--- config.mk ---
export PLATFORM = ihp-sg13g2
export DESIGN_NAME = step_tick_gen
export DESIGN_NICKNAME = d
export VERILOG_FILES = /design/src/rtl/step_tick_gen.sv
export SDC_FILE = /design/constraint.sdc
export NUM_CORES = 1
export LEC_CHECK = 0
export ABC_AREA = 1
export BUFFER_PORTS_ARGS = -buffer_cell sg13g2_buf_4
export CORE_ASPECT_RATIO = 0.6
export CORE_MARGIN = 22
export CORE_UTILIZATION = 30
export DETAILED_ROUTE_END_ITERATION = 12
export PLACE_DENSITY = 0.53
export SETUP_SLACK_MARGIN = 0.02
export SYNTH_ARGS = -nofsm -noshare
export SYNTH_HDL_FRONTEND = slang
export SYNTH_SLANG_ARGS = --single-unit
--- constraint.sdc ---
create_clock -name CLK -period 1.6 [get_ports CLK]
set_clock_uncertainty 0.1 [all_clocks]
set_input_delay 0.32 -clock CLK [delete_from_list [all_inputs] [get_ports CLK]]
set_output_delay 0.32 -clock CLK [all_outputs]
set_load 0.02 [all_outputs]
--- src/rtl/step_tick_gen.sv ---
// step_tick_gen: input conditioning and soft-start step clock-enable for the
// stepper phase sequencer. SENSE and OPP are synchronised and debounced; the
// step period ramps linearly from DIV_START down to DIV_MIN and restarts the
// ramp on each direction change.
module step_tick_gen #(
  parameter int CW        = 20,
  parameter int DIV_START = 50000,
  parameter int DIV_MIN   = 10000,
  parameter int DIV_DEC   = 1000,
  parameter int DB_CYCLES = 20000
) (
  input  logic          CLK,
  input  logic          RESETN,
  input  logic          ENABLE,
  input  logic          SENSE_RAW,
  input  logic          OPP_RAW,
  output logic          STEP_TICK,
  output logic          SENSE_PULSE,
  output logic          OPP_LVL,
  output logic          OPP_CHG,
  output logic [CW-1:0] PERIOD,
  output logic          RUNNING
);

  localparam logic [CW-1:0] START_C = CW'(DIV_START);
  localparam logic [CW-1:0] MIN_C   = CW'(DIV_MIN);
  localparam logic [CW-1:0] DEC_C   = CW'(DIV_DEC);
  localparam logic [CW-1:0] DB_LAST = CW'(DB_CYCLES - 1);
  localparam logic [CW-1:0] ONE_C   = CW'(1);

  typedef enum logic [1:0] {IDLE, ACCEL, CRUISE} state_e;

  // Period never drops below DIV_MIN; the subtraction is guarded so it cannot wrap.
  function automatic logic [CW-1:0] sat_dec(input logic [CW-1:0] p);
    if ((p - MIN_C) > DEC_C) return p - DEC_C;
    else                     return MIN_C;
  endfunction

  logic          sense_s1_q, sense_s2_q;
  logic          opp_s1_q, opp_s2_q, opp_prev_q;
  logic          sense_db_q, sense_db_d;
  logic [CW-1:0] sense_cnt_q, sense_cnt_d;
  logic          sense_pulse_q, sense_pulse_d;
  logic          opp_lvl_q, opp_lvl_d;
  logic          opp_primed_q, opp_primed_d;
  logic [CW-1:0] opp_cnt_q, opp_cnt_d;
  logic [CW-1:0] opp_run;
  logic          opp_chg_q, opp_chg_d;
  state_e        state_q, state_d;
  logic [CW-1:0] tick_cnt_q, tick_cnt_d;
  logic [CW-1:0] period_q, period_d;
  logic          term_cnt;
  logic          step_tick;

  // Two-flop synchronisers; opp_prev_q tracks the previous synced OPP for the priming run length.
  always_ff @(posedge CLK or negedge RESETN) begin
    if (!RESETN) begin
      sense_s1_q <= 1'b0;
      sense_s2_q <= 1'b0;
      opp_s1_q   <= 1'b0;
      opp_s2_q   <= 1'b0;
      opp_prev_q <= 1'b0;
    end else begin
      sense_s1_q <= SENSE_RAW;
      sense_s2_q <= sense_s1_q;
      opp_s1_q   <= OPP_RAW;
      opp_s2_q   <= opp_s1_q;
      opp_prev_q <= opp_s2_q;
    end
  end

  // SENSE debounce: flip after DB_CYCLES consecutive differing cycles, pulse on a rise.
  always_comb begin
    sense_cnt_d   = '0;
    sense_db_d    = sense_db_q;
    sense_pulse_d = 1'b0;
    if (sense_s2_q != sense_db_q) begin
      if (sense_cnt_q == DB_LAST) begin
        sense_db_d    = sense_s2_q;
        sense_pulse_d = sense_s2_q;
      end else begin
        sense_cnt_d = sense_cnt_q + ONE_C;
      end
    end
  end

  // OPP debounce: before priming, any value stable for DB_CYCLES is adopted silently.
  always_comb begin
    opp_cnt_d    = '0;
    opp_lvl_d    = opp_lvl_q;
    opp_primed_d = opp_primed_q;
    opp_chg_d    = 1'b0;
    opp_run      = '0;
    if (!opp_primed_q) begin
      if (opp_s2_q == opp_prev_q) opp_run = opp_cnt_q;
      if (opp_run == DB_LAST) begin
        opp_primed_d = 1'b1;
        opp_lvl_d    = opp_s2_q;
      end else begin
        opp_cnt_d = opp_run + ONE_C;
      end
    end else if (opp_s2_q != opp_lvl_q) begin
      if (opp_cnt_q == DB_LAST) begin
        opp_lvl_d = opp_s2_q;
        opp_chg_d = 1'b1;
      end else begin
        opp_cnt_d = opp_cnt_q + ONE_C;
      end
    end
  end

  // Debounce state and registered edge pulses.
  always_ff @(posedge CLK or negedge RESETN) begin
    if (!RESETN) begin
      sense_db_q    <= 1'b0;
      sense_cnt_q   <= '0;
      sense_pulse_q <= 1'b0;
      opp_lvl_q     <= 1'b0;
      opp_primed_q  <= 1'b0;
      opp_cnt_q     <= '0;
      opp_chg_q     <= 1'b0;
    end else begin
      sense_db_q    <= sense_db_d;
      sense_cnt_q   <= sense_cnt_d;
      sense_pulse_q <= sense_pulse_d;
      opp_lvl_q     <= opp_lvl_d;
      opp_primed_q  <= opp_primed_d;
      opp_cnt_q     <= opp_cnt_d;
      opp_chg_q     <= opp_chg_d;
    end
  end

  // Ramp FSM next state: ENABLE drop beats direction restart, which beats the tick.
  always_comb begin
    state_d    = state_q;
    tick_cnt_d = tick_cnt_q;
    period_d   = period_q;
    step_tick  = 1'b0;
    term_cnt   = (tick_cnt_q == (period_q - ONE_C));
    case (state_q)
      IDLE: begin
        tick_cnt_d = '0;
        period_d   = START_C;
        if (ENABLE) state_d = ACCEL;
      end
      ACCEL, CRUISE: begin
        if (!ENABLE) begin
          state_d    = IDLE;
          tick_cnt_d = '0;
          period_d   = START_C;
        end else if (opp_chg_q) begin
          state_d    = ACCEL;
          tick_cnt_d = '0;
          period_d   = START_C;
        end else if (term_cnt) begin
          step_tick  = 1'b1;
          tick_cnt_d = '0;
          if (state_q == ACCEL) begin
            period_d = sat_dec(period_q);
            if (period_d == MIN_C) state_d = CRUISE;
          end
        end else begin
          tick_cnt_d = tick_cnt_q + ONE_C;
        end
      end
      default: begin
        state_d    = IDLE;
        tick_cnt_d = '0;
        period_d   = START_C;
      end
    endcase
  end

  // Ramp FSM state, tick counter and current period.
  always_ff @(posedge CLK or negedge RESETN) begin
    if (!RESETN) begin
      state_q    <= IDLE;
      tick_cnt_q <= '0;
      period_q   <= START_C;
    end else begin
      state_q    <= state_d;
      tick_cnt_q <= tick_cnt_d;
      period_q   <= period_d;
    end
  end

  assign STEP_TICK   = step_tick;
  assign SENSE_PULSE = sense_pulse_q;
  assign OPP_LVL     = opp_lvl_q;
  assign OPP_CHG     = opp_chg_q;
  assign PERIOD      = period_q;
  assign RUNNING     = (state_q != IDLE);

endmodule

--- ihp-sg13g2_excerpts/config.mk ---
# From ihp-sg13g2/config.mk (excerpt)
# A value set with ?= is a default, which the design's own settings replace.
export DONT_USE_CELLS += \
sg13g2_lgcp_1 \
sg13g2_sighold \
sg13g2_slgcp_1 \
sg13g2_dfrbp_2
export CORE_MARGIN ?= 17.5
export PLACE_DENSITY ?= 0.65
export MIN_ROUTING_LAYER    ?= Metal2
export MAX_ROUTING_LAYER    ?= Metal5
--- ihp-sg13g2_excerpts/tech.lef ---
# From ihp-sg13g2/lef/sg13g2_tech.lef (excerpt)
LAYER Metal1
  TYPE ROUTING ;
  DIRECTION HORIZONTAL ;
  PITCH 0.42 ;
  WIDTH 0.16 ;
END Metal1
LAYER Metal2
  TYPE ROUTING ;
  DIRECTION VERTICAL ;
  PITCH 0.48 ;
  WIDTH 0.20 ;
END Metal2
LAYER Metal3
  TYPE ROUTING ;
  DIRECTION HORIZONTAL ;
  PITCH 0.42 ;
  WIDTH 0.20 ;
END Metal3
LAYER Metal4
  TYPE ROUTING ;
  DIRECTION VERTICAL ;
  PITCH 0.48 ;
  WIDTH 0.20 ;
END Metal4
LAYER Metal5
  TYPE ROUTING ;
  DIRECTION HORIZONTAL ;
  PITCH 0.42 ;
  WIDTH 0.20 ;
END Metal5
# From ihp-sg13g2/lef/sg13g2_stdcell.lef (excerpt)
SITE CoreSite
  CLASS CORE ;
  SIZE 0.48 BY 3.78 ;
END CoreSite
--- ihp-sg13g2_excerpts/setRC.tcl ---
# From ihp-sg13g2/setRC.tcl (excerpt)
# kohm/um and pF/um, for estimates until the routed wires are extracted.
set_layer_rc -layer Metal2 -resistance 2.53519E-03 -capacitance 1.69121E-04
set_layer_rc -layer Metal3 -resistance 1.54329E-03 -capacitance 1.82832E-04
set_layer_rc -layer Metal4 -resistance 6.31424E-04 -capacitance 1.66454E-04
set_layer_rc -layer Metal5 -resistance 6.84051E-04 -capacitance 8.57431E-05
set_wire_rc -signal -resistance 2.07259E-03 -capacitance 1.73072E-04
set_wire_rc -clock -resistance 2.48603E-03 -capacitance 1.44812E-04
--- ihp-sg13g2_excerpts/cells.lib ---
/* An excerpt, not the whole library; the values are those that the flow read. It holds, for a
   selection of cell families, the type with the most total area after synthesis of the first run.
   Some cells of the worst setup path after layout of the first run are included. Some of that
   path's arcs have their delay table, with only the index points near the path's slews and loads.
   The other tables are samples, cut to their first index points. Everything else is left out. */
/* ihp-sg13g2/lib/sg13g2_stdcell_typ_1p20V_25C.lib */
library (sg13g2_stdcell_typ_1p20V_25C) {
  delay_model : table_lookup;
  capacitive_load_unit (1,pf);
  leakage_power_unit : "1pW";
  time_unit : "1ns";
  voltage_unit : "1V";
  input_threshold_pct_fall : 50;
  input_threshold_pct_rise : 50;
  nom_temperature : 25;
  nom_voltage : 1.2;
  output_threshold_pct_fall : 50;
  output_threshold_pct_rise : 50;
  slew_lower_threshold_pct_fall : 20;
  slew_lower_threshold_pct_rise : 20;
  slew_upper_threshold_pct_fall : 80;
  slew_upper_threshold_pct_rise : 80;
  operating_conditions (sg13g2_stdcell_typ_1p20V_25C) {
    process : 1;
    temperature : 25;
    voltage : 1.2;
  }
  lu_table_template (TIMING_DELAY_7x7ds1) {
    variable_1 : input_net_transition;
    variable_2 : total_output_net_capacitance;
  }
  power_lut_template (passive_POWER_7x1ds1) {
    variable_1 : input_transition_time;
  }
  cell (sg13g2_buf_8) {
    area : 23.5872;
    pin (X) {
      direction : "output";
      function : "A";
      max_capacitance : 2.4;
      timing () {
        related_pin : "A";
        timing_sense : positive_unate;
        timing_type : combinational;
        cell_rise (TIMING_DELAY_7x7ds1) {
          index_1 ("0.0186, 0.0966");
          index_2 ("0.001, 0.1872, 0.312");
          values ( \
            "0.0558704, 0.128711, 0.172578", \
            "0.0936785, 0.167695, 0.211413" \
          );
        }
      }
    }
    pin (A) {
      direction : "input";
      capacitance : 0.00856578;
    }
  }
  cell (sg13g2_dfrbpq_1) {
    area : 48.9888;
    cell_leakage_power : 510.516;
    pin (Q) {
      direction : "output";
      function : "IQ";
      max_capacitance : 0.3;
    }
    pin (CLK) {
      direction : "input";
      capacitance : 0.00276968;
      internal_power () {
        rise_power (passive_POWER_7x1ds1) {
          index_1 ("0.0186, 0.0966");
          values ( \
            "0.0110468, 0.0106605" \
          );
        }
      }
    }
    pin (D) {
      direction : "input";
      capacitance : 0.00141962;
    }
    pin (RESET_B) {
      direction : "input";
      capacitance : 0.00508666;
    }
    ff (IQ,IQN) {
      clear : "RESET_B'";
      clocked_on : "CLK";
      next_state : "D";
    }
  }
  cell (sg13g2_dfrbpq_2) {
    area : 50.8032;
    pin (Q) {
      direction : "output";
      function : "IQ";
      max_capacitance : 0.6;
      timing () {
        related_pin : "CLK";
        timing_sense : non_unate;
        timing_type : rising_edge;
        cell_fall (TIMING_DELAY_7x7ds1) {
          index_1 ("0.0186, 0.0966");
          index_2 ("0.001, 0.0468, 0.078");
          values ( \
            "0.166796, 0.229169, 0.264228", \
            "0.204373, 0.266674, 0.301771" \
          );
        }
      }
    }
    pin (CLK) {
      direction : "input";
      capacitance : 0.00277906;
    }
    pin (D) {
      direction : "input";
      capacitance : 0.00142328;
    }
    pin (RESET_B) {
      direction : "input";
      capacitance : 0.00513072;
    }
    ff (IQ,IQN) {
      clear : "RESET_B'";
      clocked_on : "CLK";
      next_state : "D";
    }
  }
  cell (sg13g2_nand2_1) {
    area : 7.2576;
    cell_leakage_power : 81.2456;
    pin (Y) {
      direction : "output";
      function : "!(A*B)";
      max_capacitance : 0.3;
      timing () {
        related_pin : "A";
        timing_sense : negative_unate;
        timing_type : combinational;
        cell_rise (TIMING_DELAY_7x7ds1) {
          index_1 ("0.0966, 0.174");
          index_2 ("0.001, 0.0234");
          values ( \
            "0.0437056, 0.129513", \
            "0.0541793, 0.163308" \
          );
        }
        cell_fall (TIMING_DELAY_7x7ds1) {
          index_1 ("0.0186, 0.0966, 0.174");
          index_2 ("0.001, 0.0234");
          values ( \
            "0.0301493, 0.124142", \
            "0.0529312, 0.165599", \
            "0.0657727, 0.201198" \
          );
        }
      }
    }
    pin (A) {
      direction : "input";
      capacitance : 0.00288593;
    }
    pin (B) {
      direction : "input";
      capacitance : 0.00297812;
    }
  }
  cell (sg13g2_nand2_2) {
    area : 10.8864;
    pin (Y) {
      direction : "output";
      function : "!(A*B)";
      max_capacitance : 0.6;
      timing () {
        related_pin : "A";
        timing_sense : negative_unate;
        timing_type : combinational;
        cell_fall (TIMING_DELAY_7x7ds1) {
          index_1 ("0.0186, 0.0966, 0.174");
          index_2 ("0.001, 0.0468");
          values ( \
            "0.027759, 0.128487", \
            "0.0486642, 0.169885", \
            "0.0604594, 0.205843" \
          );
        }
      }
    }
    pin (A) {
      direction : "input";
      capacitance : 0.00559162;
    }
    pin (B) {
      direction : "input";
      capacitance : 0.00571313;
    }
  }
  cell (sg13g2_nor2_1) {
    area : 7.2576;
    cell_leakage_power : 82.9235;
    pin (Y) {
      direction : "output";
      function : "!(A+B)";
      max_capacitance : 0.3;
    }
    pin (A) {
      direction : "input";
      capacitance : 0.00304068;
    }
    pin (B) {
      direction : "input";
      capacitance : 0.00291906;
    }
  }
  cell (sg13g2_nor2_2) {
    area : 10.8864;
    pin (Y) {
      direction : "output";
      function : "!(A+B)";
      max_capacitance : 0.3;
      timing () {
        related_pin : "A";
        timing_sense : negative_unate;
        timing_type : combinational;
        cell_rise (TIMING_DELAY_7x7ds1) {
          index_1 ("0.0186, 0.0966, 0.174");
          index_2 ("0.001, 0.0234, 0.039");
          values ( \
            "0.0393946, 0.106203, 0.15156", \
            "0.0627281, 0.136898, 0.183051", \
            "0.0745904, 0.16073, 0.209575" \
          );
        }
      }
      timing () {
        related_pin : "B";
        timing_sense : negative_unate;
        timing_type : combinational;
        cell_rise (TIMING_DELAY_7x7ds1) {
          index_1 ("0.0186, 0.0966, 0.174");
          index_2 ("0.001, 0.0234");
          values ( \
            "0.0310609, 0.0993172", \
            "0.0515849, 0.133242", \
            "0.062146, 0.161613" \
          );
        }
      }
    }
    pin (A) {
      direction : "input";
      capacitance : 0.00580332;
    }
    pin (B) {
      direction : "input";
      capacitance : 0.00560432;
    }
  }
}
---- After elaboration in Yosys (flattened, before gate mapping) ----
Index checks and enable logic that the tools add are counted.
storage, ports and cells
  output and inout bits ................... 25
  register bits after elaboration ......... 92
cells by class
  add/sub/neg operators ................... 7
  equality and inequality tests ........... 16
  multiplexer cells ....................... 45
  reductions and logical operators ........ 8
  order comparisons ....................... 1
operators with widths
  operator                count
  $mux 20                 23
  $add 20x1->20 const B   4
  $eq 20x15->1 const B    3
  $eq 20x14->1 const B    1
  $eq 20x20->1            1
  $gt 20x10->1 const B    1
  $sub 20x1->20 const B   1
  $sub 20x10->20 const B  1
  $sub 20x14->20 const B  1
  $mux 1                  15
  $mux 2                  6
  $ne 4x4->1 const B      3
  $ne 2x1->1 const B      2
  $pmux 2 s2              1
  $reduce_and 2->1        2
  $reduce_and 4->1        1
  $reduce_bool 2->1       2
  $reduce_and 3->1        1
  $eq 2x1->1 const B      1
  $eq 2x2->1 const B      1
  $logic_not 2->1         1
  $ne 1x1->1              2
  $ne 2x2->1 const B      1
  $reduce_or 2->1         1
  $eq 1x1->1              1

---- Depth between registers and ports, before layout ----
Gate-level depths: netlist of the first run.
  depth after elaboration ................. 15
  gate-level depth with buffers ........... 21
  gate-level depth less buffers ........... 19

---- Worst setup path before layout of the first run ----
Ideal clock, no wire load.
  kind .................................... reg-to-reg
  start point ............................. register period_q[0] (netlist: PERIOD[0])
  end point ............................... register period_q[12] (netlist: PERIOD[12])
  slack ................................... -185 ps
  buffers on the path ..................... 2
  period minus slack after synthesis ...... 1,785 ps
  stages on the path, launching flop included .. 19
  required time ........................... 1,378 ps
  arrival ................................. 1,563 ps
  setup time .............................. 122 ps
  cell sequence ........................... dfrbpq_1 -> nor2_2 -> nand3_1 -> nor2_2 -> nand2_1 -> nor2_2 -> nand3_1 -> nand2_1 -> nand2_1 -> nand2_1 -> nand3_1 -> nor2_1 -> nand2_2 -> nand2_2 -> nand2_1 -> buf_4 -> buf_4 -> nand2_1 -> o21ai_1
between the ends
  longest elaborated chain between the ends .. 13
  elaborated cells between the ends (all ways) .. 18
ends and longest elaborated chain
  what                      line  RTL
  start: declaration        51    logic [CW-1:0] period_q, period_d;
  start signal: assignment  183   period_q <= period_d;
  $sub 20x14->20            35    if ((p - MIN_C) > DEC_C) return p - DEC_C;
  $gt 20x10->1              35
  $mux 20                   35
  $mux 20                   158   if (state_q == ACCEL) begin
  $mux 20                   155   end else if (term_cnt) begin
  $mux 20                   151   end else if (opp_chg_q) begin
  $mux 20                   147   if (!ENABLE) begin
  $mux 20                   140   case (state_q)
  $mux 20                   158
  $mux 20                   155
  $mux 20                   151
  $mux 20                   147
  $mux 20                   140
Several ways; a longest one is shown, not always the timed one. The select of a mux whose other input is x is not followed.
A chain may end at the register's enable or synchronous reset.

---- Final worst setup path of the first run ----
  start point ............................. register period_q[0] (netlist: PERIOD[0])
  end point ............................... output port STEP_TICK
between the ends
  longest elaborated chain between the ends .. 6
ends and longest elaborated chain
  what              line  RTL
  $sub 20x1->20     139   term_cnt = (tick_cnt_q == (period_q - ONE_C));
  $eq 20x20->1      139
  $mux 1            155
  $mux 1            151
  $mux 1            147
  $mux 1            140
  end: declaration  17    output logic STEP_TICK,
No other way between the ends.

---- The excerpt's cells in the synthesized netlist of the first run ----
cells by type
  library cell      count  area (um2)
  dfrbpq_1          92     4,507.0
  nand2_1           108    783.8
  nor2_1            100    725.8
  nor2_2            10     108.9
  nand2_2           8      87.1
  buf_8             2      47.2
  other types (27)  318    2,812.2
  all cells         638    9,071.9

---- Worst setup path after layout of the first run, arc by arc ----
Extracted parasitics: loads include the wires, and delays are computed at the effective capacitance, not at the whole load.
start of the path
  kind .................................... reg-to-output
  launch clock arrival .................... 0.2938 ns
arcs
  library cell  timing arc  transitions  input wire delay (ns)  input transition (ns)  fanout  output load (pF)  cell delay (ns)
  dfrbpq_2      CLK->Q      rise->fall   0.0000                 0.0302                 3       0.0130            0.1887
  nor2_2        A->Y        fall->rise   0.0001                 0.0332                 2       0.0064            0.0603
  nand3_1       B->Y        rise->fall   0.0000                 0.0466                 3       0.0174            0.1641
  nor2_2        A->Y        fall->rise   0.0003                 0.1630                 3       0.0135            0.1200
  nand2_2       A->Y        rise->fall   0.0002                 0.0848                 2       0.0093            0.0669
  nor2_2        A->Y        fall->rise   0.0000                 0.0494                 6       0.0262            0.1262
  nand3_1       C->Y        rise->fall   0.0003                 0.1247                 3       0.0139            0.1717
  nand2_1       A->Y        fall->rise   0.0002                 0.1380                 1       0.0041            0.0631
  nand2_1       A->Y        rise->fall   0.0000                 0.0488                 1       0.0035            0.0503
  nand2_1       B->Y        fall->rise   0.0000                 0.0405                 1       0.0045            0.0446
  nand3_1       B->Y        rise->fall   0.0000                 0.0366                 1       0.0101            0.1148
  nor2_2        B->Y        fall->rise   0.0001                 0.1093                 1       0.0092            0.0840
  nand2_2       A->Y        rise->fall   0.0001                 0.0678                 2       0.0090            0.0608
  nor2_2        B->Y        fall->rise   0.0001                 0.0458                 1       0.0103            0.0683
  buf_8         A->X        rise->rise   0.0001                 0.0674                 1       0.0277            0.0899
end of the path
  arrival ................................. 1.7700 ns
  required time ........................... 1.1800 ns
  slack ................................... -0.5900 ns

==> impl_metrics.json, run 1 <==
{
  "outcome": "complete, but fails checks",
  "violations": "fanout limit, setup timing",
  "rsz0062_at_grt": "yes",
  "via_count": 4693,
  "syn_area_um2": 9072,
  "synth_top_area_cell": "dfrbpq_1",
  "grt_max_degree": 17,
  "clkPwrFrac_pct": 31.7,
  "period_share_pct": 136.9,
  "period_minus_slack_ns": 2.190,
  "ys_ff_latch": 92,
  "synthTopCellsByArea": "dfrbpq_1 50%, nand2_1 8.6%, nor2_1 8.0%, nor3_1 5.9%, inv_1 5.5%",
  "power.leakage_nw": 1145,
  "post-dp-hpwl_um": 13680,
  "ys_seq_area_share_pct": 49.68,
  "io_pins": 30,
  "cts_tree": "built",
  "firstDrtPassIters": 4,
  "finish.utilization_pct": 41.75,
  "cts_made_buffers": 17,
  "fin_nets": 868,
  "synthCells": 638,
  "fillCellCount": 1871,
  "reg2reg_depth": 18,
  "switching_power_w": 0.001669,
  "gp_congestion": 0.4913,
  "finalSetupViolCount": 49,
  "clockBufferDepth": 2,
  "hold-path-cell-count": 0,
  "routedWlPerCell_um": 20.59,
  "grt_use_total_pct": 5.034,
  "placementRows": 35,
  "die-area_um2": 47980,
  "postRouteAntennaNets": 0,
  "cts.clk_slew.worst_paths_ns": 0.03,
  "total_power_w": 0.007382,
  "grt_pass1_vias": 4889,
  "hold_class": "register to register",
  "maxSlewHeadroom_pct": 89.74,
  "synth_nets": 643,
  "drc": 0,
  "n_antenna_cell": 0,
  "yosysUniqueCellTypes": 33,
  "initial_utilization_pct": 30.59,
  "p_int_w": 0.005712,
  "worstReg2RegStart": "PERIOD[0]$_DFFE_PN0P_",
  "worstPathRequired_ns": 1.18,
  "core_area_um2": 29660,
  "seq_power_share_pct": 45.6,
  "clockRootBuffer": "buf_8",
  "yosys_warnings": 1,
  "tap_cells": 0,
  "drv_fanout": 1,
  "layout-drive-gt1-share_pct": 21.00,
  "clk_latency_ns": 0.30,
  "power_density_nw_per_um2": 596.2,
  "worst_pin_slew_ns": 0.2573,
  "die_w_um": 268.5,
  "cts_max_level": 4,
  "grt_first_pass_wirelength_um": 28790,
  "cts_num_sinks": 92,
  "final.setup.worst_slack_ns": -0.5900,
  "max_freq_ghz": 0.4566,
  "drt_iter0_drc": 176,
  "globalRouteOverflowTotal": 0,
  "io_buffers": 29,
  "area_delta_synth_final_pct": 36.48,
  "viasPerCell": 5.357,
  "synth_top_area_share_pct": 49.68,
  "syn_area_per_cell_um2": 14.22,
  "switching_share_pct": 22.61,
  "whs_ns": 0.09267,
  "die_h_um": 178.7,
  "power_frac_comb_pct": 22.7,
  "final-hold-violation-count": 0,
  "holdPathEnd": "opp_s2_q$_DFF_PN0_",
  "routed_wl_um": 18040,
  "critPathCaptureType": "primary output",
  "rr_endpoint": "PERIOD[13]$_DFFE_PN0P_",
  "slew_violations": 0,
  "finalSetupTns_ns": -16.84,
  "min_from": "opp_s1_q$_DFF_PN0_",
  "ir_drop_v": 0.01284,
  "rrSetupSlack_ns": -0.47,
  "cp.arrival_ns": 1.77,
  "critPathKind": "register to primary output",
  "antenna_found_initial": 0,
  "startpoint_type": "register",
  "worstPathMaxFanout": 6,
  "cap_viol_max_count": 0
}
kinds of logic after synthesis:
group / count (synthesis) / share of synthesized area (%)
buffers and inverters: 108 / 7.380
xor gates and xnor gates: 18 / 2.880
DFF: 92 / 49.68
and+or+nand+nor: 367 / 34.50
AOI/OAI and AO/OA: 52 / 5.359
muxes: 1 / 0.2000
cells in the mapped netlist, drive strengths merged:
master,count
nand2,116
nor2,110
inv,94
dfrbpq,92
nor3,65
o21ai,37
nand3,34
buf,14
xnor2,13
nand4,12
a21oi,10
nor4,9
nor2b,8
xor2,5
nand3b,4
a21o,3
and2,3
nand2b,3
a22oi,2
and3,1
and4,1
mux2,1
or2,1
worst max-delay path by stage:
stage                                      from                 endpoint  slack (ns)  cells after the start
final                     PERIOD[0]$_DFFE_PN0P_                STEP_TICK       -0.59                     14
after global routing      PERIOD[1]$_DFFE_PN0P_                STEP_TICK       -0.77                     14
after CTS                 PERIOD[0]$_DFFE_PN0P_                STEP_TICK       -0.56                     14
after detailed placement  PERIOD[0]$_DFFE_PN0P_   PERIOD[13]$_DFFE_PN0P_       -0.33                     16
after global placement    PERIOD[0]$_DFFE_PN0P_  tick_cnt_q[6]$_DFF_PN0_       -0.30                     16
after floorplan           PERIOD[0]$_DFFE_PN0P_                STEP_TICK       -0.16                     12
power groups by stage:
stage                     Combinational (W)  Clock, W  Sequential [W]
after CTS                           0.00149   0.00239         0.00336
after global placement              0.00125         0         0.00339
after detailed placement            0.00126         0         0.00339
after floorplan                    0.000671         0         0.00343
after global routing                0.00183   0.00248         0.00338
final                               0.00167   0.00234         0.00337
stage by stage:
step	cell area [µm²]	instances	setup WS, ns
3_5_place_dp	10690	818	-0.3254
6_report	12380	876	-0.5900
5_1_grt	12380	876	-0.7716
4_1_cts	11910	858	-0.5587
2_1_floorplan	9136	638	-0.1641
3_3_place_gp	10690	818	-0.3047
layer usage:
metal | track usage (%) | routed length (µm) | vias to the layer above
Metal1 | - | - | 2591
Metal5 | 0 | 0 | -
Metal2 | 10.91 | 8849 | 2047
Metal3 | 9.363 | 8906 | 55
Metal4 | 0.009306 | 278 | 0
area by class of cell:
| class | count | area, µm² | area share [%] |
|---|---|---|---|
| flip-flops and latches | 92 | 4525 | 36.55 |
| multi-input cells | 438 | 4200 | 33.92 |
| repair buffers | 220 | 2270 | 18.33 |
| clock buffers | 28 | 829.2 | 6.697 |
| inverters | 94 | 535.2 | 4.323 |
| clock inverters | 4 | 21.77 | 0.1758 |
layout by cell type, fill, tap and decap left out, types with 2 or more instances in the layout:
| cell type | netlist | routed |
|---|---|---|
| nor2b_1 | 3 | 2 |
| buf_4 | 2 | 31 |
| nor3_1 | 59 | 34 |
| buf_16 | 0 | 24 |
| dfrbpq_2 | 0 | 10 |
| and2_1 | 3 | 3 |
| nand3b_1 | 4 | 4 |
| nor2_2 | 10 | 22 |
| nand2_1 | 108 | 87 |
| nand4_1 | 12 | 12 |
| dfrbpq_1 | 92 | 82 |
| buf_8 | 2 | 7 |
| a21o_1 | 3 | 3 |
| nand2_2 | 8 | 29 |
| nor4_2 | 2 | 2 |
| nor3_2 | 6 | 31 |
| buf_1 | 9 | 169 |
| inv_1 | 92 | 91 |
| nor2_1 | 100 | 88 |
| xor2_1 | 5 | 5 |
| a21oi_1 | 10 | 10 |
| o21ai_1 | 37 | 37 |
| a22oi_1 | 2 | 2 |
| inv_4 | 1 | 3 |
| xnor2_1 | 13 | 13 |
| buf_2 | 1 | 15 |
| nor4_1 | 7 | 7 |
| nor2b_2 | 5 | 6 |
| nand2b_1 | 3 | 3 |
| dlygate4sd3_1 | 0 | 2 |
| inv_2 | 1 | 4 |
| nand3_1 | 34 | 34 |
worst max-delay path, cell delays in order (launching register included):
cell	delay, ns
dfrbpq_2	0.19
nor2_2	0.06
nand3_1	0.16
nor2_2	0.12
nand2_2	0.07
nor2_2	0.13
nand3_1	0.17
nand2_1	0.06
nand2_1	0.05
nand2_1	0.04
nand3_1	0.11
nor2_2	0.08
nand2_2	0.06
nor2_2	0.07
buf_8	0.09
state kept, by name, summed over array words and instances (netlist names):
| register | count |
|---|---|
| opp_prev_q | 1 |
| sense_s1_q | 1 |
| opp_cnt_q | 20 |
| sense_cnt_q | 20 |
| SENSE_PULSE | 1 |
| opp_s1_q | 1 |
| OPP_CHG | 1 |
| opp_primed_q | 1 |
| tick_cnt_q | 20 |
| PERIOD | 20 |
| sense_db_q | 1 |
| sense_s2_q | 1 |
| opp_s2_q | 1 |
| OPP_LVL | 1 |
| state_q | 2 |
timing repair:
item / in CTS / in global routing
hold buffers: 2 / 0
endpoints found under the hold margin: 2 / 0
endpoints found under the setup margin: 49 / 57
setup buffers: 73 / 58
gates resized for setup: 34 / 59
pin swaps: 27 / 31
No activity file was read; power rests on OpenSTA's default activity.
==> run 2: changes to the inputs <==
--- a/config.mk
+++ b/config.mk
@@ -8,7 +8,6 @@
 export ABC_AREA = 1
 export BUFFER_PORTS_ARGS = -buffer_cell sg13g2_buf_4
 export CORE_ASPECT_RATIO = 0.6
-export CORE_MARGIN = 22
 export CORE_UTILIZATION = 30
 export DETAILED_ROUTE_END_ITERATION = 12
 export PLACE_DENSITY = 0.53
==> impl_metrics.json, run 2 (synthesis gave the netlist of run 1 again) <==
{
  "viasPerCell": 5.384,
  "rr_endpoint": "PERIOD[9]$_DFFE_PN1P_",
  "post-dp-hpwl_um": 13550,
  "core_area_um2": 29660,
  "seq_power_share_pct": 45.3,
  "initial_utilization_pct": 30.59,
  "die-area_um2": 44040,
  "wl_metal2_um": 9256,
  "placed_cell_area_um2": 10610,
  "drv_fanout": 1,
  "layout-drive-gt1-share_pct": 25.14,
  "worstPathRequired_ns": 1.18,
  "drc": 0,
  "metal3_length_um": 8911,
  "hold-path-cell-count": 0,
  "wl_metal4_um": 222,
  "tap_cells": 0,
  "grt_max_degree": 17,
  "startpoint_type": "register",
  "final_area_um2": 12630,
  "grt_first_pass_wirelength_um": 30000,
  "outcome": "complete, but fails checks",
  "io_buffers": 29,
  "final.setup.worst_slack_ns": -0.5298,
  "critPathKind": "register to primary output",
  "ir_drop_v": 0.009811,
  "clk_latency_ns": 0.30,
  "final-hold-violation-count": 0,
  "cts_made_buffers": 17,
  "cts_num_sinks": 92,
  "violations": "fanout limit, setup timing",
  "clockRootBuffer": "buf_8",
  "worst_pin_slew_ns": 0.2451,
  "routedWlPerCell_um": 20.83,
  "max_freq_ghz": 0.4695,
  "cp.arrival_ns": 1.71,
  "area_delta_synth_final_pct": 39.18,
  "cap_viol_max_count": 0,
  "mostFrequentLayoutCells": "162 x buf_1, 91 x inv_1, 86 x nor2_1",
  "cts.clk_slew.worst_paths_ns": 0.03,
  "crit_buf_inv": 2,
  "n_antenna_cell": 0,
  "cts_tree": "built",
  "rrSetupSlack_ns": -0.47,
  "rsz0062_at_grt": "yes",
  "firstDrtPassIters": 4,
  "gp_congestion": 0.4630,
  "critPathMaxStageDelay_ns": 0.19,
  "hold_class": "register to register",
  "maxSlewHeadroom_pct": 90.23,
  "grt_use_total_pct": 5.729,
  "fin_nets": 875,
  "clockBufferDepth": 2,
  "die_w_um": 259.5,
  "postRouteAntennaNets": 0,
  "finalSetupViolCount": 52,
  "layout_commonest_cell": "buf_1",
  "dp.cells": 806,
  "cts_max_level": 4,
  "io_pins": 30,
  "drt_iter0_drc": 173,
  "top_layer": "Metal4",
  "power.leakage_nw": 1150,
  "power_frac_comb_pct": 23.2,
  "placementRows": 35,
  "critPathCaptureType": "primary output",
  "slew_violations": 0,
  "period_minus_slack_ns": 2.130,
  "power_density_nw_per_um2": 587.3,
  "switching_power_w": 0.001675,
  "antenna_found_initial": 0,
  "holdPathEnd": "sense_s2_q$_DFF_PN0_",
  "reg2reg_depth": 20,
  "clkPwrFrac_pct": 31.5,
  "switching_share_pct": 22.58,
  "via_count": 4754,
  "grt_pass1_vias": 5020,
  "period_share_pct": 133.1,
  "routed_wl_um": 18390,
  "die_h_um": 169.7,
  "worstPathMaxFanout": 6,
  "globalRouteOverflowTotal": 0,
  "min_from": "sense_s1_q$_DFF_PN0_",
  "critical-path-slowest-cell": "dfrbpq_2",
  "path_delay_family": "simple AND/OR/NAND/NOR gates",
  "cpMostUsedCell": "nor2_2",
  "p_int_w": 0.005740,
  "path_cells": "nor2_2 > nand3_1 > nor2_2 > nand2_2 > nor2_2 > buf_1 > nand2_2 > nand2_2 > nand3_1 > nand2_1 > nand3_1 > nor2_2 > nand2_2 > nor2_2 > buf_8",
  "finalNonFillerCells": 883,
  "worstReg2RegStart": "PERIOD[1]$_DFFE_PN0P_"
}
==> run 2: cell count changes in the layout (fill, tap and decap cells not counted), sizes merged <==
cell and delta:
buf +7
==> run 2: worst max-delay path by stage <==
stage | from | slack [ns] | depth (start not counted) | endpoint
finish | PERIOD[1]$_DFFE_PN0P_ | -0.53 | 15 | STEP_TICK
global route | PERIOD[1]$_DFFE_PN0P_ | -0.72 | 14 | STEP_TICK
CTS | PERIOD[0]$_DFFE_PN0P_ | -0.55 | 13 | STEP_TICK
detailed placement | PERIOD[0]$_DFFE_PN0P_ | -0.33 | 17 | PERIOD[9]$_DFFE_PN1P_
global placement | PERIOD[1]$_DFFE_PN0P_ | -0.31 | 17 | PERIOD[2]$_DFFE_PN0P_
floorplan | PERIOD[0]$_DFFE_PN0P_ | -0.16 | 12 | STEP_TICK
==> run 2: stage by stage <==
step           hold WS (ns)  TNS [ns]  power [W]  utilization, %  worst slack, ns
3_5_place_dp        0.08591    -11.78   0.004624           35.78          -0.3271
3_3_place_gp        0.08507    -11.66   0.004609           35.75          -0.3112
4_1_cts             0.09307    -16.40   0.007373           41.92          -0.5520
2_1_floorplan       0.08358    -3.825   0.004101               -          -0.1641
5_1_grt             0.09610    -27.64   0.007717           42.58          -0.7246
6_report            0.09269    -17.95   0.007416           42.58          -0.5298
==> run 2: cell type report <==
| class | count | area [µm²] |
|---|---|---|
| clock buffer | 28 | 829.2 |
| fill | 1793 | 17030 |
| clock inverter | 4 | 21.77 |
| timing repair buffer | 227 | 2406 |
| multi-input combinational | 438 | 4313 |
| inverter | 94 | 531.6 |
| sequential | 92 | 4525 |
==> run 2: power by group through the flow <==
| stage | clock network (W) | logic, W | registers [W] |
|---|---|---|---|
| 2_1_floorplan | 0 | 0.000671 | 0.00343 |
| 3_3_place_gp | 0 | 0.00122 | 0.00338 |
| 3_5_place_dp | 0 | 0.00123 | 0.00339 |
| 4_1_cts | 0.00238 | 0.00163 | 0.00336 |
| 5_1_grt | 0.00246 | 0.00188 | 0.00337 |
| 6_report | 0.00234 | 0.00172 | 0.00336 |
==> run 2: repair_timing <==
item,in CTS,in global routing
pin swaps,30,24
setup buffers,49,16
gates resized for setup,87,37
cloned,0,0
hold buffers,2,0
setup endpoints to repair,51,59
hold endpoints to repair,2,0
==> run 2: per-layer routing <==
layer / vias up / track usage, %
Metal1: 2608 / -
Metal2: 2088 / 13.27
Metal3: 58 / 10.00
Metal4: 0 / 0
Metal5: - / 0
==> run 3: changes to the inputs <==
==> constraint.sdc (replaced) <==
create_clock -name CLK -period 1.6 [get_ports CLK]
set_clock_uncertainty 0.1 [all_clocks]
set_input_delay 0.08 -clock CLK [delete_from_list [all_inputs] [get_ports CLK]]
set_output_delay 0.08 -clock CLK [all_outputs]
set_load 0.02 [all_outputs]
==> impl_metrics.json, run 3 (synthesis gave the netlist of run 1 again) <==
{
  "metal3_length_um": 9204,
  "drt_iter0_drc": 170,
  "final.setup.worst_slack_ns": -0.3793,
  "max_freq_ghz": 0.5052,
  "wl_metal2_um": 9814,
  "initial_utilization_pct": 30.59,
  "n_antenna_cell": 0,
  "dp.cells": 815,
  "final-hold-violation-count": 0,
  "rsz0062_at_grt": "yes",
  "drc": 0,
  "finalNonFillerCells": 907,
  "final_area_um2": 12850,
  "routed_wl_um": 19260,
  "clockBufferDepth": 2,
  "critPathKind": "register to register",
  "outcome": "complete, but fails checks",
  "core_area_um2": 29660,
  "cts_made_buffers": 17,
  "grt_use_total_pct": 5.998,
  "clk_latency_ns": 0.29,
  "period_minus_slack_ns": 1.979,
  "layout_commonest_cell": "buf_1",
  "die_h_um": 169.7,
  "die-area_um2": 44040,
  "slew_violations": 0,
  "maxSlewHeadroom_pct": 86.82,
  "fin_nets": 899,
  "grt_max_degree": 17,
  "postRouteAntennaNets": 0,
  "clockRootBuffer": "buf_8",
  "power.leakage_nw": 1126,
  "rrSetupSlack_ns": -0.38,
  "cts_tree": "built",
  "routedWlPerCell_um": 21.23,
  "area_delta_synth_final_pct": 41.68,
  "rr_endpoint": "PERIOD[4]$_DFFE_PN1P_",
  "worstPathRequired_ns": 1.66,
  "drv_fanout": 1,
  "wl_metal4_um": 234,
  "total_power_w": 0.007468,
  "cap_viol_max_count": 0,
  "startpoint": "PERIOD[4]$_DFFE_PN1P_",
  "placementRows": 35,
  "fillCellCount": 1832,
  "worstReg2RegStart": "PERIOD[4]$_DFFE_PN1P_",
  "worst_pin_slew_ns": 0.3304,
  "mostFrequentLayoutCells": "184 x buf_1, 88 x inv_1, 84 x nor2_1",
  "globalRouteOverflowTotal": 0,
  "io_buffers": 29,
  "period_share_pct": 123.7,
  "grt_pass1_vias": 5253,
  "grt_first_pass_wirelength_um": 31820,
  "placed_cell_area_um2": 10730,
  "die_w_um": 259.5,
  "post-place-ws_ns": -0.3494,
  "cts.clk_slew.worst_paths_ns": 0.03,
  "cts_num_sinks": 92,
  "firstDrtPassIters": 4,
  "violations": "fanout limit, setup timing",
  "reg2reg_depth": 21,
  "io_pins": 30,
  "cts_max_level": 4,
  "layout-drive-gt1-share_pct": 25.03,
  "antenna_found_initial": 0,
  "finalSetupViolCount": 51,
  "cp.arrival_ns": 2.04,
  "critPathCaptureType": "register",
  "cp-endpoint": "PERIOD[4]$_DFFE_PN1P_",
  "via_count": 4942,
  "startpoint_type": "register",
  "hold_class": "register to register",
  "post-dp-hpwl_um": 13920,
  "power_density_nw_per_um2": 581.0,
  "ir_drop_v": 0.006896,
  "tap_cells": 0,
  "worstPathMaxFanout": 8,
  "gp_congestion": 0.4700,
  "viasPerCell": 5.449
}
## run 3: cell count changes in the layout (fill, tap and decap cells not counted), sizes merged
cell / change
buf: +22
dlygate4sd3: +2
## run 3: how the worst min path moves through the flow
| stage | startpoint | end | cells past startpoint |
|---|---|---|---|
| 2_1_floorplan | OPP_RAW | opp_s1_q$_DFF_PN0_ | 0 |
| 3_3_place_gp | SENSE_RAW | sense_s1_q$_DFF_PN0_ | 1 |
| 3_5_place_dp | OPP_RAW | opp_s1_q$_DFF_PN0_ | 1 |
| 4_1_cts | sense_s1_q$_DFF_PN0_ | sense_s2_q$_DFF_PN0_ | 0 |
| 5_1_grt | sense_s1_q$_DFF_PN0_ | sense_s2_q$_DFF_PN0_ | 0 |
| 6_report | sense_s1_q$_DFF_PN0_ | sense_s2_q$_DFF_PN0_ | 0 |
## run 3: cell type report
type | instances | area (µm²) | share of cell area, %
Clock buffer | 28 | 829.2 | 6.451
Clock inverter | 4 | 21.77 | 0.1694
Inverter | 94 | 547.9 | 4.263
Multi-Input combinational cell | 438 | 4326 | 33.65
Sequential cell | 92 | 4527 | 35.22
Timing Repair Buffer | 251 | 2602 | 20.24
## run 3: metrics by stage
stage / hold WS, ns / utilization (%) / setup TNS [ns]
3_3_place_gp: 0.07233 / 36.19 / -11.32
2_1_floorplan: 0.01223 / - / -4.240
6_report: 0.09358 / 43.34 / -14.48
3_5_place_dp: 0.07245 / 36.19 / -12.68
4_1_cts: 0.09360 / 42.55 / -14.04
5_1_grt: 0.09702 / 43.34 / -23.68
## run 3: worst max-delay path, cell delays in order, from the launching register on
cell and delay (ns):
dfrbpq_1 0.18, inv_2 0.03, buf_1 0.12, nor2_2 0.09
nand3_1 0.07, buf_1 0.08, buf_1 0.07, nand3_1 0.08
nand2_1 0.05, nand3_1 0.09, nor2_2 0.08, nand2_1 0.05
nor2_1 0.06, nand2_1 0.07, nor2_2 0.06, nand2_2 0.06
buf_2 0.08, nand2_2 0.04, nand2_2 0.09, buf_8 0.12
buf_16 0.08, o21ai_1 0.09
## run 3: per-layer routing
layer	part of all wire (%)	global-route usage, %
Metal2	51	14.07
Metal3	48	10.34
Metal4	1.2	0
Metal5	0.036	0
## run 3: what timing repair did
item / in CTS / in global routing
endpoints found under the setup margin: 53 / 68
hold buffers: 4 / 0
gates resized for setup: 75 / 44
hold endpoints to repair: 6 / 0
setup buffers: 53 / 29
pin swaps: 35 / 32
## run 3: report_power, final
part	internal [W]	total, W	switching (W)
Sequential	0.00331	0.00336	0.0000525
Combinational	0.000885	0.00176	0.000879
Clock	0.00158	0.00235	0.000765
